This design was run with a modified .lib file in place of the original IHP SG13G2 PDK's. Gate delays, capacitances and power were changed (see the excerpt below), so these are not the results of the original IHP SG13G2. The PDK's .lef, .gds and wire RC files are unchanged.

$ cat config.mk
export PLATFORM = ihp-sg13g2
export DESIGN_NAME = vend_dispense_arbiter_flat
export DESIGN_NICKNAME = d
export VERILOG_FILES = /design/src/rtl/vend_dispense_arbiter_if.sv /design/src/rtl/vend_dispense_arbiter.sv /design/src/flat_wrapper.sv
export SDC_FILE = /design/constraint.sdc
export NUM_CORES = 1
export LEC_CHECK = 0
export ABC_AREA = 1
export ABC_CLOCK_PERIOD_IN_PS = 1430
export BUFFER_PORTS_ARGS = -buffer_cell sg13g2_buf_4
export CAP_MARGIN = 20
export CORE_MARGIN = 25
export CORE_UTILIZATION = 30
export CTS_CLUSTER_SIZE = 6
export DETAILED_ROUTE_END_ITERATION = 10
export LIB_FILES = /design/modified/sg13g2_stdcell_typ_1p20V_25C.lib
export PLACE_DENSITY = 0.52
export SLEW_MARGIN = 20
export SYNTH_ARGS = -nofsm -noshare
export SYNTH_HDL_FRONTEND = slang
export SYNTH_SLANG_ARGS = --single-unit
$ cat constraint.sdc
create_clock -name clk -period 1.43 [get_ports clk]
set_input_delay 0.2145 -clock clk [delete_from_list [all_inputs] [get_ports clk]]
set_output_delay 0.2145 -clock clk [all_outputs]
set_load 0.05 [all_outputs]
$ cat src/rtl/vend_dispense_arbiter_if.sv
// Panel/dispenser handshake bundle for vend_dispense_arbiter.
// master: the panels and dispenser side that drive requests and completions.
// slave : the arbiter itself.
interface vend_dispense_arbiter_if #(
    parameter int IDW    = 2,
    parameter int ITEM_W = 4
);
    localparam int N_REQ = 2**IDW;

    logic [N_REQ-1:0]        req;
    logic [N_REQ*ITEM_W-1:0] item_code;
    logic                    disp_busy;
    logic                    disp_done;
    logic                    disp_start;
    logic [ITEM_W-1:0]       disp_item;
    logic [IDW-1:0]          grant_id;
    logic                    busy;
    logic [N_REQ-1:0]        ack;
    logic [N_REQ-1:0]        fault;

    modport master (
        output req, item_code, disp_busy, disp_done,
        input  disp_start, disp_item, grant_id, busy, ack, fault
    );

    modport slave (
        input  req, item_code, disp_busy, disp_done,
        output disp_start, disp_item, grant_id, busy, ack, fault
    );
endinterface

$ cat src/rtl/vend_dispense_arbiter.sv
// Round-robin arbiter sharing one dispenser between N_REQ vending panels.
// One transaction at a time: grant, start pulse, wait for done, per-panel ack,
// then a cooldown before the next arbitration.
// Optional WAIT watchdog: define VEND_ARB_TIMEOUT_EN to build the timeout
// counter and fault pulses; otherwise fault is tied to 0.
module vend_dispense_arbiter #(
    parameter int IDW      = 2,
    parameter int ITEM_W   = 4,
    parameter int TIMEOUT  = 200,
    parameter int COOLDOWN = 2
) (
    input  logic                   clk,
    input  logic                   reset_n,
    vend_dispense_arbiter_if.slave io_arb
);
    localparam int N_REQ  = 2**IDW;
    localparam int COOL_W = (COOLDOWN > 1) ? $clog2(COOLDOWN) : 1;

    typedef enum logic [2:0] {
        S_IDLE,
        S_START,
        S_WAIT,
        S_ACK,
        S_COOL
    } state_t;

    state_t              r_state, w_state_nxt;
    logic [IDW-1:0]      r_last, w_last_nxt;
    logic [COOL_W-1:0]   r_cool_cnt, w_cool_cnt_nxt;
    logic                r_disp_start, w_disp_start_nxt;
    logic [ITEM_W-1:0]   r_disp_item, w_disp_item_nxt;
    logic [IDW-1:0]      r_grant_id, w_grant_id_nxt;
    logic                r_busy;
    logic [N_REQ-1:0]    r_ack, w_ack_nxt;
    logic [N_REQ-1:0]    w_owner_onehot;
    logic                w_win_found;
    logic [IDW-1:0]      w_win_id;
    logic [IDW-1:0]      w_scan_id;

`ifdef VEND_ARB_TIMEOUT_EN
    localparam int RAW_W = $clog2(TIMEOUT + 1);
    localparam int CNT_W = (RAW_W > 8) ? RAW_W : 8;

    logic [CNT_W-1:0]    r_wait_cnt, w_wait_cnt_nxt;
    logic [N_REQ-1:0]    r_fault, w_fault_nxt;
    logic                w_timeout_hit;

    // Counter would reach TIMEOUT on this WAIT cycle
    assign w_timeout_hit = (r_wait_cnt == CNT_W'(TIMEOUT - 1));
`else
    logic                w_unused_timeout;
    assign w_unused_timeout = (TIMEOUT > 0);
`endif

    assign w_owner_onehot = {{(N_REQ-1){1'b0}}, 1'b1} << r_grant_id;

    // Round-robin scan starting just after the last served panel
    always_comb begin
        // NOTE: every variable written here gets a default first, otherwise paths that skip an assignment infer a latch.
        w_win_found = 1'b0;
        w_win_id    = r_last;
        w_scan_id   = r_last;
        for (int i = 1; i <= N_REQ; i++) begin
            w_scan_id = r_last + IDW'(i);
            if (!w_win_found && io_arb.req[w_scan_id]) begin
                w_win_found = 1'b1;
                w_win_id    = w_scan_id;
            end
        end
    end

    // Next-state and next-output logic; outputs are registered from these
    always_comb begin
        w_state_nxt      = r_state;
        w_last_nxt       = r_last;
        w_cool_cnt_nxt   = r_cool_cnt;
        w_disp_start_nxt = 1'b0;
        w_disp_item_nxt  = r_disp_item;
        w_grant_id_nxt   = r_grant_id;
        w_ack_nxt        = '0;
`ifdef VEND_ARB_TIMEOUT_EN
        w_wait_cnt_nxt   = r_wait_cnt;
        w_fault_nxt      = '0;
`endif
        case (r_state)
            S_IDLE: begin
                if (w_win_found && !io_arb.disp_busy) begin
                    w_state_nxt      = S_START;
                    w_disp_start_nxt = 1'b1;
                    w_grant_id_nxt   = w_win_id;
                    w_disp_item_nxt  = io_arb.item_code[w_win_id*ITEM_W +: ITEM_W];
                end
            end
            S_START: begin
                w_state_nxt = S_WAIT;
`ifdef VEND_ARB_TIMEOUT_EN
                w_wait_cnt_nxt = '0;
`endif
            end
            S_WAIT: begin
                // A done in the same cycle as the timeout still wins
                if (io_arb.disp_done) begin
                    w_state_nxt = S_ACK;
                    w_ack_nxt   = w_owner_onehot;
                    w_last_nxt  = r_grant_id;
                end
`ifdef VEND_ARB_TIMEOUT_EN
                else if (w_timeout_hit) begin
                    w_state_nxt    = S_COOL;
                    w_fault_nxt    = w_owner_onehot;
                    w_last_nxt     = r_grant_id;
                    w_cool_cnt_nxt = '0;
                end else begin
                    w_wait_cnt_nxt = r_wait_cnt + 1'b1;
                end
`endif
            end
            S_ACK: begin
                w_state_nxt    = S_COOL;
                w_cool_cnt_nxt = '0;
            end
            S_COOL: begin
                if (r_cool_cnt == COOL_W'(COOLDOWN - 1)) begin
                    w_state_nxt = S_IDLE;
                end else begin
                    w_cool_cnt_nxt = r_cool_cnt + 1'b1;
                end
            end
            default: w_state_nxt = S_IDLE;
        endcase
    end

    // State and output registers; reset forces IDLE with all outputs low
    always_ff @(posedge clk or negedge reset_n) begin
        if (!reset_n) begin
            r_state      <= S_IDLE;
            r_last       <= '1;
            r_cool_cnt   <= '0;
            r_disp_start <= 1'b0;
            r_disp_item  <= '0;
            r_grant_id   <= '0;
            r_busy       <= 1'b0;
            r_ack        <= '0;
`ifdef VEND_ARB_TIMEOUT_EN
            r_wait_cnt   <= '0;
            r_fault      <= '0;
`endif
        end else begin
            // NOTE: non-blocking assignments so every register samples the pre-edge values together.
            r_state      <= w_state_nxt;
            r_last       <= w_last_nxt;
            r_cool_cnt   <= w_cool_cnt_nxt;
            r_disp_start <= w_disp_start_nxt;
            r_disp_item  <= w_disp_item_nxt;
            r_grant_id   <= w_grant_id_nxt;
            r_busy       <= (w_state_nxt != S_IDLE);
            r_ack        <= w_ack_nxt;
`ifdef VEND_ARB_TIMEOUT_EN
            r_wait_cnt   <= w_wait_cnt_nxt;
            r_fault      <= w_fault_nxt;
`endif
        end
    end

    assign io_arb.disp_start = r_disp_start;
    assign io_arb.disp_item  = r_disp_item;
    assign io_arb.grant_id   = r_grant_id;
    assign io_arb.busy       = r_busy;
    assign io_arb.ack        = r_ack;
`ifdef VEND_ARB_TIMEOUT_EN
    assign io_arb.fault      = r_fault;
`else
    assign io_arb.fault      = '0;
`endif
endmodule

$ cat src/flat_wrapper.sv
// flat-port wrapper written by rule: the top's interface ports become plain ports
module vend_dispense_arbiter_flat 
#(
    parameter int IDW      = 2,
    parameter int ITEM_W   = 4,
    parameter int TIMEOUT  = 200,
    parameter int COOLDOWN = 2
)
  (clk, reset_n, io_arb_req, io_arb_item_code, io_arb_disp_busy, io_arb_disp_done, io_arb_disp_start, io_arb_disp_item, io_arb_grant_id, io_arb_busy, io_arb_ack, io_arb_fault);
  vend_dispense_arbiter_if #(.IDW(IDW), .ITEM_W(ITEM_W)) io_arb_i ();
  input  logic clk;
  input  logic reset_n;
  input wire logic [$bits(io_arb_i.req)-1:0] io_arb_req;
  input wire logic [$bits(io_arb_i.item_code)-1:0] io_arb_item_code;
  input wire logic [$bits(io_arb_i.disp_busy)-1:0] io_arb_disp_busy;
  input wire logic [$bits(io_arb_i.disp_done)-1:0] io_arb_disp_done;
  output wire logic [$bits(io_arb_i.disp_start)-1:0] io_arb_disp_start;
  output wire logic [$bits(io_arb_i.disp_item)-1:0] io_arb_disp_item;
  output wire logic [$bits(io_arb_i.grant_id)-1:0] io_arb_grant_id;
  output wire logic [$bits(io_arb_i.busy)-1:0] io_arb_busy;
  output wire logic [$bits(io_arb_i.ack)-1:0] io_arb_ack;
  output wire logic [$bits(io_arb_i.fault)-1:0] io_arb_fault;
  assign io_arb_i.req = io_arb_req;
  assign io_arb_i.item_code = io_arb_item_code;
  assign io_arb_i.disp_busy = io_arb_disp_busy;
  assign io_arb_i.disp_done = io_arb_disp_done;
  assign io_arb_disp_start = io_arb_i.disp_start;
  assign io_arb_disp_item = io_arb_i.disp_item;
  assign io_arb_grant_id = io_arb_i.grant_id;
  assign io_arb_busy = io_arb_i.busy;
  assign io_arb_ack = io_arb_i.ack;
  assign io_arb_fault = io_arb_i.fault;
  vend_dispense_arbiter #(.IDW(IDW), .ITEM_W(ITEM_W), .TIMEOUT(TIMEOUT), .COOLDOWN(COOLDOWN)) u_core (.clk(clk), .reset_n(reset_n), .io_arb(io_arb_i));
endmodule
$ cat ihp-sg13g2_excerpts/config.mk
# Excerpt of ihp-sg13g2/config.mk
# A value set with ?= is a default, which the design's own settings replace.
export DONT_USE_CELLS += \
sg13g2_lgcp_1 \
sg13g2_sighold \
sg13g2_slgcp_1 \
sg13g2_dfrbp_2
export CORE_MARGIN ?= 17.5
export PLACE_DENSITY ?= 0.65
export MIN_ROUTING_LAYER    ?= Metal2
export MAX_ROUTING_LAYER    ?= Metal5
$ cat ihp-sg13g2_excerpts/tech.lef
# Excerpt of ihp-sg13g2/lef/sg13g2_tech.lef
LAYER Metal1
  TYPE ROUTING ;
  DIRECTION HORIZONTAL ;
  PITCH 0.42 ;
  WIDTH 0.16 ;
END Metal1
LAYER Metal2
  TYPE ROUTING ;
  DIRECTION VERTICAL ;
  PITCH 0.48 ;
  WIDTH 0.20 ;
END Metal2
LAYER Metal3
  TYPE ROUTING ;
  DIRECTION HORIZONTAL ;
  PITCH 0.42 ;
  WIDTH 0.20 ;
END Metal3
LAYER Metal4
  TYPE ROUTING ;
  DIRECTION VERTICAL ;
  PITCH 0.48 ;
  WIDTH 0.20 ;
END Metal4
LAYER Metal5
  TYPE ROUTING ;
  DIRECTION HORIZONTAL ;
  PITCH 0.42 ;
  WIDTH 0.20 ;
END Metal5
# Excerpt of ihp-sg13g2/lef/sg13g2_stdcell.lef
SITE CoreSite
  CLASS CORE ;
  SIZE 0.48 BY 3.78 ;
END CoreSite
$ cat ihp-sg13g2_excerpts/setRC.tcl
# Excerpt of ihp-sg13g2/setRC.tcl
# Resistance in kohm and capacitance in pF, per um of wire. Final timing uses extracted values instead.
set_layer_rc -layer Metal2 -resistance 2.53519E-03 -capacitance 1.69121E-04
set_layer_rc -layer Metal3 -resistance 1.54329E-03 -capacitance 1.82832E-04
set_layer_rc -layer Metal4 -resistance 6.31424E-04 -capacitance 1.66454E-04
set_layer_rc -layer Metal5 -resistance 6.84051E-04 -capacitance 8.57431E-05
set_wire_rc -signal -resistance 2.07259E-03 -capacitance 1.73072E-04
set_wire_rc -clock -resistance 2.48603E-03 -capacitance 1.44812E-04
$ cat ihp-sg13g2_excerpts/modified/cells.lib
/* Modified .lib (not the original IHP SG13G2 values) */
/* Excerpt of the modified library that the flow read. It holds, for a selection of cell families,
   the type with the most total area after synthesis of run 1. It also covers part of the worst
   setup path after layout of run 1. Delay tables are given for some arcs of that path, cut to the
   rows and columns near its slews and loads. The other tables are samples, cut to their first index
   points. Everything else is left out. */
/* /design/modified/sg13g2_stdcell_typ_1p20V_25C.lib (modified) */
library (sg13g2_stdcell_typ_1p20V_25C) {
  delay_model : table_lookup;
  capacitive_load_unit (1,pf);
  leakage_power_unit : "1pW";
  time_unit : "1ns";
  voltage_unit : "1V";
  nom_voltage : 1.2;
  power_lut_template (POWER_7x7ds1) {
    variable_1 : input_transition_time;
    variable_2 : total_output_net_capacitance;
  }
  lu_table_template (TIMING_DELAY_7x7ds1) {
    variable_1 : input_net_transition;
    variable_2 : total_output_net_capacitance;
  }
  power_lut_template (passive_POWER_7x1ds1) {
    variable_1 : input_transition_time;
  }
  cell (sg13g2_a21oi_1) {
    area : 9.072;
    cell_leakage_power : 123.635;
    pin (Y) {
      direction : "output";
      function : "!((A1*A2)+B1)";
      max_capacitance : 0.3;
      internal_power () {
        related_pin : "B1";
        rise_power (POWER_7x7ds1) {
          index_1 ("0.0186, 0.0966, 0.174");
          index_2 ("0.001, 0.0234");
          values ( \
            "0.00176382, 0.00211574", \
            "0.00171707, 0.00192001", \
            "0.00183819, 0.0018598" \
          );
        }
      }
    }
    pin (A1) {
      direction : "input";
      capacitance : 0.00268239;
    }
    pin (A2) {
      direction : "input";
      capacitance : 0.00271405;
    }
    pin (B1) {
      direction : "input";
      capacitance : 0.00256168;
    }
  }
  cell (sg13g2_a21oi_2) {
    area : 14.5152;
    pin (Y) {
      direction : "output";
      function : "!((A1*A2)+B1)";
      max_capacitance : 0.6;
      timing () {
        related_pin : "A1";
        timing_sense : negative_unate;
        timing_type : combinational;
        cell_rise (TIMING_DELAY_7x7ds1) {
          index_1 ("0.0186, 0.0966, 0.174");
          index_2 ("0.001, 0.0468, 0.078");
          values ( \
            "0.023906, 0.0999712, 0.150641", \
            "0.0376868, 0.1181, 0.169028", \
            "0.0449342, 0.133292, 0.18486" \
          );
        }
      }
    }
    pin (A1) {
      direction : "input";
      capacitance : 0.00517361;
    }
    pin (A2) {
      direction : "input";
      capacitance : 0.00541145;
    }
    pin (B1) {
      direction : "input";
      capacitance : 0.0050197;
    }
  }
  cell (sg13g2_and3_1) {
    area : 12.7008;
    cell_leakage_power : 164.261;
    pin (X) {
      direction : "output";
      function : "(A*B*C)";
      max_capacitance : 0.3;
      timing () {
        related_pin : "A";
        timing_sense : positive_unate;
        timing_type : combinational;
        cell_rise (TIMING_DELAY_7x7ds1) {
          index_1 ("0.0186, 0.0966, 0.174");
          index_2 ("0.001, 0.0234");
          values ( \
            "0.0701223, 0.129096", \
            "0.094926, 0.154298", \
            "0.112982, 0.173552" \
          );
        }
      }
    }
    pin (A) {
      direction : "input";
      capacitance : 0.00200322;
    }
    pin (B) {
      direction : "input";
      capacitance : 0.00198638;
    }
    pin (C) {
      direction : "input";
      capacitance : 0.00199276;
    }
  }
  cell (sg13g2_buf_1) {
    area : 7.2576;
    cell_leakage_power : 118.039;
    pin (X) {
      direction : "output";
      function : "A";
      max_capacitance : 0.3;
      timing () {
        related_pin : "A";
        timing_sense : positive_unate;
        timing_type : combinational;
        cell_rise (TIMING_DELAY_7x7ds1) {
          index_1 ("0.0186, 0.0966, 0.174");
          index_2 ("0.001, 0.0234, 0.039");
          values ( \
            "0.0362817, 0.08418, 0.11599", \
            "0.0605712, 0.108936, 0.140799", \
            "0.0757652, 0.124669, 0.15647" \
          );
        }
      }
    }
    pin (A) {
      direction : "input";
      capacitance : 0.00248973;
    }
  }
  cell (sg13g2_dfrbpq_1) {
    area : 48.9888;
    cell_leakage_power : 428.833;
    pin (Q) {
      direction : "output";
      function : "IQ";
      max_capacitance : 0.3;
      timing () {
        related_pin : "CLK";
        timing_sense : non_unate;
        timing_type : rising_edge;
        cell_rise (TIMING_DELAY_7x7ds1) {
          index_1 ("0.0186, 0.0966");
          index_2 ("0.001, 0.0234, 0.039, 0.0648");
          values ( \
            "0.117234, 0.166167, 0.198654, 0.252556", \
            "0.145412, 0.194776, 0.227351, 0.280984" \
          );
        }
      }
    }
    pin (CLK) {
      direction : "input";
      capacitance : 0.00265889;
      internal_power () {
        rise_power (passive_POWER_7x1ds1) {
          index_1 ("0.0186, 0.0966, 0.174");
          values ( \
            "0.0114887, 0.0110869, 0.0111144" \
          );
        }
      }
    }
    pin (D) {
      direction : "input";
      capacitance : 0.00136284;
    }
    pin (RESET_B) {
      direction : "input";
      capacitance : 0.00488319;
    }
    ff (IQ,IQN) {
      clear : "RESET_B'";
      clocked_on : "CLK";
      next_state : "D";
    }
  }
  cell (sg13g2_inv_1) {
    area : 5.4432;
    cell_leakage_power : 42.2121;
    pin (Y) {
      direction : "output";
      function : "!(A)";
      max_capacitance : 0.3;
      timing () {
        related_pin : "A";
        timing_sense : negative_unate;
        timing_type : combinational;
        cell_rise (TIMING_DELAY_7x7ds1) {
          index_1 ("0.0186, 0.0966, 0.174");
          index_2 ("0.001, 0.0234");
          values ( \
            "0.0148066, 0.0611258", \
            "0.02868, 0.0917129", \
            "0.0356107, 0.115942" \
          );
        }
      }
    }
    pin (A) {
      direction : "input";
      capacitance : 0.00263805;
    }
  }
  cell (sg13g2_nand2_1) {
    area : 7.2576;
    cell_leakage_power : 80.4331;
    pin (Y) {
      direction : "output";
      function : "!(A*B)";
      max_capacitance : 0.3;
      timing () {
        related_pin : "A";
        timing_sense : negative_unate;
        timing_type : combinational;
        cell_fall (TIMING_DELAY_7x7ds1) {
          index_1 ("0.0966, 0.174, 0.3294, 0.6408");
          index_2 ("0.001, 0.0234");
          values ( \
            "0.0502846, 0.157319", \
            "0.0624841, 0.191138", \
            "0.0791673, 0.244297", \
            "0.102826, 0.322739" \
          );
        }
      }
    }
    pin (A) {
      direction : "input";
      capacitance : 0.00256848;
    }
    pin (B) {
      direction : "input";
      capacitance : 0.00265053;
    }
  }
  cell (sg13g2_nor2_1) {
    area : 7.2576;
    cell_leakage_power : 87.0697;
    pin (Y) {
      direction : "output";
      function : "!(A+B)";
      max_capacitance : 0.3;
      internal_power () {
        related_pin : "B";
        rise_power (POWER_7x7ds1) {
          index_1 ("0.0186, 0.0966, 0.174");
          index_2 ("0.001, 0.0234");
          values ( \
            "0.00212556, 0.00252312", \
            "0.00204618, 0.0022821", \
            "0.00219281, 0.00226105" \
          );
        }
      }
    }
    pin (A) {
      direction : "input";
      capacitance : 0.00346638;
    }
    pin (B) {
      direction : "input";
      capacitance : 0.00332773;
    }
  }
  cell (sg13g2_nor2_2) {
    area : 10.8864;
    pin (Y) {
      direction : "output";
      function : "!(A+B)";
      max_capacitance : 0.3;
      timing () {
        related_pin : "B";
        timing_sense : negative_unate;
        timing_type : combinational;
        cell_rise (TIMING_DELAY_7x7ds1) {
          index_1 ("0.0186, 0.0966, 0.174");
          index_2 ("0.001, 0.0234, 0.039");
          values ( \
            "0.0217426, 0.069522, 0.101482", \
            "0.0361094, 0.0932694, 0.125947", \
            "0.0435022, 0.113129, 0.148697" \
          );
        }
      }
    }
    pin (A) {
      direction : "input";
      capacitance : 0.00661578;
    }
    pin (B) {
      direction : "input";
      capacitance : 0.00638892;
    }
  }
  cell (sg13g2_o21ai_1) {
    area : 9.072;
    cell_leakage_power : 140.57;
    pin (Y) {
      direction : "output";
      function : "!((A1+A2)*B1)";
      max_capacitance : 0.3;
      timing () {
        related_pin : "A1";
        timing_sense : negative_unate;
        timing_type : combinational;
        cell_rise (TIMING_DELAY_7x7ds1) {
          index_1 ("0.0186, 0.0966, 0.174");
          index_2 ("0.001, 0.0234, 0.039");
          values ( \
            "0.046789, 0.156539, 0.231689", \
            "0.0667438, 0.179222, 0.25457", \
            "0.0797188, 0.198635, 0.274259" \
          );
        }
      }
    }
    pin (A1) {
      direction : "input";
      capacitance : 0.00300068;
    }
    pin (A2) {
      direction : "input";
      capacitance : 0.00297313;
    }
    pin (B1) {
      direction : "input";
      capacitance : 0.00285657;
    }
  }
  cell (sg13g2_tielo) {
    area : 7.2576;
    cell_leakage_power : 42.229;
    pin (L_LO) {
      direction : "output";
      function : "0";
    }
  }
  cell (sg13g2_xnor2_1) {
    area : 14.5152;
    cell_leakage_power : 183.081;
    pin (Y) {
      direction : "output";
      function : "!(A^B)";
      max_capacitance : 0.3;
      timing () {
        related_pin : "B";
        timing_sense : non_unate;
        timing_type : combinational;
        cell_rise (TIMING_DELAY_7x7ds1) {
          index_1 ("0.0186, 0.0966");
          index_2 ("0.0234, 0.039");
          values ( \
            "0.117137, 0.175651", \
            "0.140545, 0.199248" \
          );
        }
      }
    }
    pin (A) {
      direction : "input";
      capacitance : 0.00539692;
    }
    pin (B) {
      direction : "input";
      capacitance : 0.00488478;
    }
  }
}
The following results are with the modified .lib, not the original.
# Use of the excerpt's cells after synthesis of run 1
[synth_cell_usage]
columns = ["lib_cell", "n", "area_um2"]
rows = [
  ["dfrbpq_1", 18, 881.8],
  ["a21oi_1", 27, 244.9],
  ["nor2_1", 18, 130.6],
  ["inv_1", 21, 114.3],
  ["nand2_1", 14, 101.6],
  ["a21oi_2", 4, 58.1],
  ["buf_1", 6, 43.5],
  ["xnor2_1", 3, 43.5],
  ["o21ai_1", 3, 27.2],
  ["and3_1", 1, 12.7],
  ["nor2_2", 1, 10.9],
  ["tielo", 1, 7.3],
  ["types not in the excerpt (10)", 20, 210.5],
  ["all cells", 137, 1887.0],
]

# Slew, load and delay along the final worst setup path of run 1
# With extracted wires. A load is pins plus wire; the timer also models wire resistance, so a delay can differ from the table's value at that load.
[layout_launch]
path_kind = "register to register"
launch_clk_at_ns = 0.1324
[layout_path_arcs]
columns = ["lib_cell", "arc", "edge_in_out", "input_wire_delay_ns", "input_transition_ns", "load_pF", "arc_delay_ns"]
rows = [
  ["dfrbpq_1", "CLK->Q", "rise->rise", 0.0000, 0.0297, 0.0291, 0.1819],
  ["buf_1", "A->X", "rise->rise", 0.0003, 0.0926, 0.0284, 0.1179],
  ["nor2_1", "A->Y", "rise->fall", 0.0002, 0.0891, 0.0061, 0.0453],
  ["inv_1", "A->Y", "fall->rise", 0.0000, 0.0291, 0.0074, 0.0304],
  ["a21oi_1", "A1->Y", "rise->fall", 0.0000, 0.0276, 0.0090, 0.0431],
  ["nor2_2", "B->Y", "fall->rise", 0.0002, 0.0391, 0.0188, 0.0654],
  ["inv_2", "A->Y", "rise->fall", 0.0002, 0.0662, 0.0098, 0.0298],
  ["a21oi_2", "B1->Y", "fall->rise", 0.0001, 0.0203, 0.0152, 0.0465],
  ["xnor2_1", "B->Y", "rise->rise", 0.0002, 0.0495, 0.0344, 0.1675],
  ["nand2_1", "A->Y", "rise->fall", 0.0008, 0.1972, 0.0044, 0.0852],
  ["a21oi_1", "A2->Y", "fall->rise", 0.0000, 0.0624, 0.0045, 0.0513],
  ["nor2_1", "A->Y", "rise->fall", 0.0000, 0.0428, 0.0074, 0.0348],
  ["a21oi_2", "A1->Y", "fall->rise", 0.0001, 0.0255, 0.0022, 0.0271],
]
[layout_path_end]
arrival_time_ns = 1.0606
required_ns = 1.4756
slack_ns = 0.4150

The following results are with the modified .lib, not the original.
==> flow_summary.toml, run 1 <==
[run_status]
status = "finished clean"

[routing]
vias_per_cell = 5.38
drc = 0
drtIter0Drc = 64
drt-pass1-iter-count = 4
wirelength_um = 4220
drtAntennaViolNets = 0
avgRoutedWirePerCell_um = 23.3
vias = 973

[floorplanning]
die_w_um = 129
rows = 20
core_um2 = 5950
die_area_um2 = 16700
initial_utilization_pct = 31.7
ios = 40
taps = 0
dieHeight_um = 129

[sta]
post-route-min-period_ps = 1020
final_hold_viol_count = 0
drv_fanout = 0
clock_skew_ps = 4.26
setup-violations-final = 0
fmax_ghz = 0.985
worst_pin_slew_ps = 197
maxSlewViolCount = 0
tns_ps = 0
rsz0062_at_grt = "no"
finalCritPeriodShare_pct = 71.0
slew_headroom_pct = 92.1
hold_ws_ps = 203

[setup_path]
reg2reg_from = "u_core.r_last[0]"
crit_slowest_cell = "dfrbpq_1"
crit_end = "u_core.io_arb.disp_item[2]"
crit_cells = 12
arrival_ps = 1060
critPathBufInv = 3
crit_chain = "buf_1, nor2_1, inv_1, a21oi_1, nor2_2, inv_2, a21oi_2, xnor2_1, nand2_1, a21oi_1, nor2_1, a21oi_2"
rrSetupSlack_ps = 410
cp-startpoint = "u_core.r_last[0]"
r2r_cells = 12
cp-end-kind = "flip-flop"
startpoint_type = "flip-flop"
required_ps = 1480
r2r_end = "u_core.io_arb.disp_item[2]"
slowest_delay_ps = 180
path_delay_family = "simple AND/OR/NAND/NOR gates"
worstSetupPathType = "reg -> reg"
worstPathMaxFanout = 7

[cells_and_area]
final_cell_mix = "40 x buf_4, 27 x a21oi_1, 21 x inv_1, 18 x nor2_1, 18 x dfrbpq_1"
nNetsFinal = 205
areaGrowthSynthToFinish_pct = 31.6
layout-drive-gt1-share_pct = 27.1
utilization_pct = 41.7
final_common_cell = "buf_4"
antenna_cells = 0

[clocking]
cts_hold_buf = 0
cts_resized = 0
cts-root-buf = "buf_4"
tritoncts = "built"
htree_levels = 2
clk_latency_ps = 130
cts_buffers = 5
clock_sinks = 18
cts_setup_buffers = 0
clk_path_buf_depth = 2
cts.clk_slew.worst_paths_ps = 30

[yosys]
synth.largest_area_cell = "dfrbpq_1"
ys_types = 22
ys_ff_latch = 18
synth_cells = 137
yosysTopAreaCellShare_pct = 46.7
synth.yosys.seq_area_share_pct = 46.7
avgSynthCellArea_um2 = 13.8
yosysWarnings = 1
syn-cell-area_um2 = 1890
synth_area_leaders = "dfrbpq_1 47%, a21oi_1 13%, nor2_1 6.9%"

[run]
maxCapViolCount = 0

[power]
leakage_nw = 177
p_per_area_nw_per_um2 = 1070
p_total_mw = 2.65
worst_ir_drop_vdd_uv = 11100

[global_route]
overflow = 0
first_global_vias = 1010
grt_max_degree = 9
antenna_found_initial = 0
grt_pass1_wl_um = 6560
track_usage_pct = 3.71

[hold_path]
hold_class = "reg -> reg"

[placement]
dpl.hpwl_um = 3580
numPortBuffers = 35
gp_congestion = 0.531
-- routing by layer --
metal   GRT usage (%)  up-vias  wire (um)
Metal5              0        -          0
Metal4              0        0         68
Metal3           6.65       19       2110
Metal2           8.38      425       2040
Metal1              -      529          -
-- cell families after synthesis --
kind of cell	synth area share, %
DFF	46.7
other	0.385
xor gates and xnor gates	3.08
buffers and inverters	10.0
AOI/OAI and AO/OA	17.5
and+or+nand+nor	22.3
-- sequential cells by signal (all words and copies together) (netlist names) --
register / count
u_core.r_cool_cnt: 1
u_core.r_last: 2
u_core.io_arb.grant_id: 2
u_core.io_arb.disp_start: 1
u_core.io_arb.busy: 1
u_core.r_state: 3
u_core.io_arb.ack: 4
u_core.io_arb.disp_item: 4
-- power by group --
group / total, mW / switching (mW) / internal, mW
sequential: 1.11 / 0.101 / 1.01
combinational: 1.27 / 0.802 / 0.467
clock: 0.275 / 0.115 / 0.160
-- synth_stat cells --
master	number
a21oi_1	27
inv_1	21
dfrbpq_1	18
nor2_1	18
nand2_1	14
buf_1	6
nor2b_1	6
a21oi_2	4
nor3_1	4
o21ai_1	3
xnor2_1	3
nand2b_1	2
nand3b_1	2
and3_1	1
buf_8	1
inv_2	1
nand2_2	1
nand3_1	1
nand4_1	1
nor2_2	1
tielo	1
xor2_1	1
-- stage by stage --
stage / setup WS (ps) / instance area (um^2) / std cells
after floorplan: 593 / 1910 / 140
after detailed placement: 426 / 2390 / 174
final: 415 / 2480 / 181
after global placement: 469 / 2390 / 174
after global routing: 291 / 2480 / 181
after CTS: 410 / 2480 / 181
-- worst reg2reg max path, delay by kind of cell (launching register included) --
kind            cells  stage delay, ps
buf+inv             3             180
xor+xnor            1             170
simple gates        4             240
compound gates      4             170
flops               1             180
-- worst min-delay path by stage --
stage                      start                          to  slack [ps]  cells past startpoint
2_1_floorplan  u_core.r_cool_cnt           u_core.r_cool_cnt         190                      2
3_3_place_gp   u_core.r_cool_cnt           u_core.r_cool_cnt         200                      2
3_5_place_dp   u_core.r_cool_cnt           u_core.r_cool_cnt         200                      2
4_1_cts        u_core.r_cool_cnt           u_core.r_cool_cnt         200                      2
5_1_grt                  reset_n  u_core.io_arb.disp_item[2]         220                      1
6_report       u_core.r_cool_cnt           u_core.r_cool_cnt         200                      2
-- layout make-up --
class / count / area [um^2]
fillers: 380 / 3470
multi-input cells: 89 / 809
flip-flops and latches: 18 / 882
tie cells: 4 / 29.0
repair buffers: 41 / 552
inverters: 22 / 122
clock buffers: 7 / 90.7
Power figures use the tool's default switching activity.
==> run 2: changes to the inputs <==
- ABC_CLOCK_PERIOD_IN_PS: 1430 -> 900
- PLACE_DENSITY: 0.52 -> 0.54
- clock period: 1.43 -> 0.9 ns (I/O delays scaled with it)
The following results are with the modified .lib, not the original.
==> flow_summary.toml, run 2 (synthesis gave the netlist of run 1 again) <==
[global_route]
track_usage_pct = 3.65
first_global_vias = 1050
overflow = 0
antenna_found_initial = 0
grt_max_degree = 9
grt_pass1_wl_um = 6490

[routing]
vias_per_cell = 5.15
vias = 993
drc = 0
drtIter0Drc = 46
highest_layer = "Metal4"
wl_metal3_um = 2140
drt-pass1-iter-count = 4
wl_metal4_um = 10
wirelength_um = 4190
metal2Wirelength_um = 2040
drtAntennaViolNets = 0
avgRoutedWirePerCell_um = 21.7

[setup_path]
worstPathMaxFanout = 7
r2r_cells = 12
path_delay_family = "buffers and inverters"
crit_chain = "buf_2, xor2_1, a21oi_2, nor2_2, inv_2, a21oi_2, xnor2_1, buf_8, buf_1, nor2b_1, o21ai_1, a21oi_1"
critPathBufInv = 4
required_ps = 950
cp-end-kind = "flip-flop"
startpoint_type = "flip-flop"
rrSetupSlack_ps = 30
crit_top_cell = "a21oi_2"
arrival_ps = 920
slowest_delay_ps = 160
r2r_end = "u_core.io_arb.disp_item[0]"
worstSetupPathType = "reg -> reg"
crit_slowest_cell = "dfrbpq_2"
reg2reg_from = "u_core.r_last[0]"

[clocking]
cts-root-buf = "buf_4"
clock_sinks = 18
cts.clk_slew.worst_paths_ps = 30
tritoncts = "built"
clk_latency_ps = 130
clk_path_buf_depth = 2
cts_buffers = 5
htree_levels = 2
cts_hold_buf = 0

[placement]
pre_cts_slack_ps = -8.81
place_inst = 177
gp_congestion = 0.582
dpl.hpwl_um = 3460
numPortBuffers = 35
placed_area_um2 = 2450

[cells_and_area]
final_cell_mix = "40 x buf_4, 24 x a21oi_1, 18 x nor2_1, 18 x inv_1, 17 x dfrbpq_1"
nNetsFinal = 217
layout-drive-gt1-share_pct = 32.6
antenna_cells = 0
nFillCells = 382
areaGrowthSynthToFinish_pct = 39.9
finalInstanceArea_um2 = 2640
final_common_cell = "buf_4"
final_cells = 193
utilization_pct = 44.4

[sta]
slew_headroom_pct = 91.3
drv_fanout = 0
fmax_ghz = 1.15
maxSlewViolCount = 0
setup-violations-final = 0
hold_ws_ps = 135
worst_pin_slew_ps = 219
final_hold_viol_count = 0
rsz0062_at_grt = "yes"
clock_skew_ps = 3.60
finalCritPeriodShare_pct = 96.5
tns_ps = 0
setup_slack_ps = 31.7
post-route-min-period_ps = 868

[floorplanning]
initial_utilization_pct = 31.7
die_w_um = 129
ios = 40
core_um2 = 5950
taps = 0
rows = 20
dieHeight_um = 129
die_area_um2 = 16700

[hold_path]
hold_class = "in -> async"

[power]
leakage_nw = 173
p_per_area_nw_per_um2 = 1760
worst_ir_drop_vdd_uv = 30000
p_total_mw = 4.65

[run]
maxCapViolCount = 0

[run_status]
status = "finished clean"
## run 2: where the power goes
group	internal (mW)	total, mW	switching (mW)
sequential	1.61	1.76	0.153
clock	0.254	0.434	0.180
combinational	1.06	2.45	1.39
total	2.92	4.65	1.73
## run 2: cell type report
class                   count  area (um^2)  area share (%)
repair buffers             53          677            25.6
tie cells                   4         29.0            1.10
flip-flops and latches     18          884            33.5
clock buffers               7         90.7            3.44
inverters                  22          127            4.81
multi-input cells          89          833            31.5
## run 2: how the worst max path moves through the flow
stage,from,to,slack [ps],cells past startpoint
after floorplan,u_core.r_last[0],u_core.io_arb.disp_item[2],80,11
after global placement,u_core.r_last[0],u_core.io_arb.disp_item[3],20,11
after detailed placement,u_core.r_last[0],u_core.io_arb.disp_item[3],-9,12
after CTS,u_core.r_last[0],u_core.io_arb.disp_item[3],20,13
after global routing,u_core.r_last[0],u_core.io_arb.disp_item[0],-30,12
final,u_core.r_last[0],u_core.io_arb.disp_item[0],30,12
## run 2: metal layers
metal | global-route usage (%) | vias up
Metal3 | 6.87 | 8
Metal4 | 0 | 0
Metal2 | 7.81 | 429
Metal5 | 0 | -
Metal1 | - | 556
## run 2: timing repair
item / in CTS / in global routing
setup endpoints to repair: 2 / 8
endpoints found under the hold margin: 0 / 0
gates resized for setup: 0 / 11
setup buffers: 1 / 8
pin swaps: 1 / 6
==> run 3: changes to the inputs <==
- ABC_CLOCK_PERIOD_IN_PS: 900 -> 1100
- PLACE_DENSITY: 0.54 -> 0.52
- clock period: 0.9 -> 1.1 ns (I/O delays scaled with it)
The following results are with the modified .lib, not the original.
==> flow_summary.toml, run 3 (synthesis gave the netlist of run 1 again) <==
[run_status]
status = "finished clean"

[floorplanning]
initial_utilization_pct = 31.7
die_w_um = 129
core_um2 = 5950
dieHeight_um = 129
rows = 20
taps = 0
die_area_um2 = 16700
ios = 40

[routing]
avgRoutedWirePerCell_um = 23.0
wl_metal3_um = 2240
vias = 982
wirelength_um = 4260
drc = 0
drt-pass1-iter-count = 4
wl_metal4_um = 23
drtAntennaViolNets = 0
drtIter0Drc = 24
metal2Wirelength_um = 2000
vias_per_cell = 5.31

[setup_path]
r2r_cells = 13
crit_chain = "buf_1, nor2_1, inv_1, a21oi_1, nor2_2, inv_2, a21oi_2, xnor2_1, buf_2, buf_1, nor2b_1, o21ai_1, a21oi_1"
crit_slowest_cell = "dfrbpq_1"
rrSetupSlack_ps = 130
worstSetupPathType = "reg -> reg"
cp-end-kind = "flip-flop"
required_ps = 1150
worstPathMaxFanout = 8
cp-startpoint = "u_core.r_last[0]"
startpoint_type = "flip-flop"
reg2reg_from = "u_core.r_last[0]"
slowest_delay_ps = 170
arrival_ps = 1020

[sta]
finalCritPeriodShare_pct = 88.5
post-route-min-period_ps = 974
tns_ps = 0
fmax_ghz = 1.03
maxSlewViolCount = 0
clock_skew_ps = 3.19
slew_headroom_pct = 91.9
rsz0062_at_grt = "no"
final_hold_viol_count = 0
hold_ws_ps = 179
drv_fanout = 0
worst_pin_slew_ps = 204
setup-violations-final = 0

[clocking]
cts_resized = 0
cts-root-buf = "buf_4"
cts.clk_slew.worst_paths_ps = 30
cts_hold_buf = 0
tritoncts = "built"
cts_buffers = 5
clk_latency_ps = 130
htree_levels = 2
clk_path_buf_depth = 2
clock_sinks = 18
cts_setup_buffers = 0

[cells_and_area]
areaGrowthSynthToFinish_pct = 33.3
regArea_um2 = 882
multiInputGateArea_um2 = 809
nFillCells = 402
final_cell_mix = "40 x buf_4, 27 x a21oi_1, 21 x inv_1, 18 x nor2_1, 18 x dfrbpq_1"
antenna_cells = 0
layout-drive-gt1-share_pct = 27.0
utilization_pct = 42.3
nNetsFinal = 209
final_common_cell = "buf_4"
finalInstanceArea_um2 = 2510

[global_route]
grt_pass1_wl_um = 6690
antenna_found_initial = 0
overflow = 0
grt_max_degree = 9
track_usage_pct = 3.78
first_global_vias = 1041

[placement]
placed_area_um2 = 2410
numPortBuffers = 35
dpl.hpwl_um = 3580
gp_congestion = 0.536

[power]
p_total_mw = 3.53
p_per_area_nw_per_um2 = 1400
worst_ir_drop_vdd_uv = 12600
leakage_nw = 172

[hold_path]
hold_class = "in -> async"

[run]
maxCapViolCount = 0
run 3: changes by cell type in the layout (fill, tap and decap cells not counted), sizes merged:
cell | previous run | this run
buf | 60 | 52
run 3: worst paths after layout:
path                                              end
setup / recovery           u_core.io_arb.disp_item[1]
hold / removal                      u_core.r_state[2]
setup reg to reg           u_core.io_arb.disp_item[1]
hold reg to reg                     u_core.r_cool_cnt
max in group asynchronous  u_core.io_arb.disp_item[2]
min in group clk                    u_core.r_cool_cnt
run 3: worst max-delay path, delay by kind of cell, from the launching register on:
kind | cells | cell delay [ps]
buf+inv | 5 | 330
compound gates | 4 | 180
flops | 1 | 170
simple gates | 3 | 140
xor+xnor | 1 | 60
run 3: area by class of cell:
cell class	count	area share (%)
Sequential cell	18	35.1
Timing Repair Buffer	45	23.2
Tie cell	4	1.15
Clock buffer	7	3.61
Inverter	22	4.83
Multi-Input combinational cell	89	32.2
run 3: metal layers:
| layer | global-route usage (%) | share of wire (%) |
|---|---|---|
| Metal4 | 0 | 0.54 |
| Metal5 | 0 | 0 |
| Metal2 | 8.26 | 47 |
| Metal3 | 6.98 | 53 |
run 3: stage by stage:
stage | setup WS, ps | std cells
4_1_cts | 99.6 | 183
2_1_floorplan | 282 | 140
3_5_place_dp | 116 | 176
6_report | 126 | 185
5_1_grt | 37.3 | 185
3_3_place_gp | 150 | 176
run 3: power by group:
part           switching [mW]  internal [mW]
logic                    1.07          0.666
clock network           0.144          0.208
registers               0.125           1.31
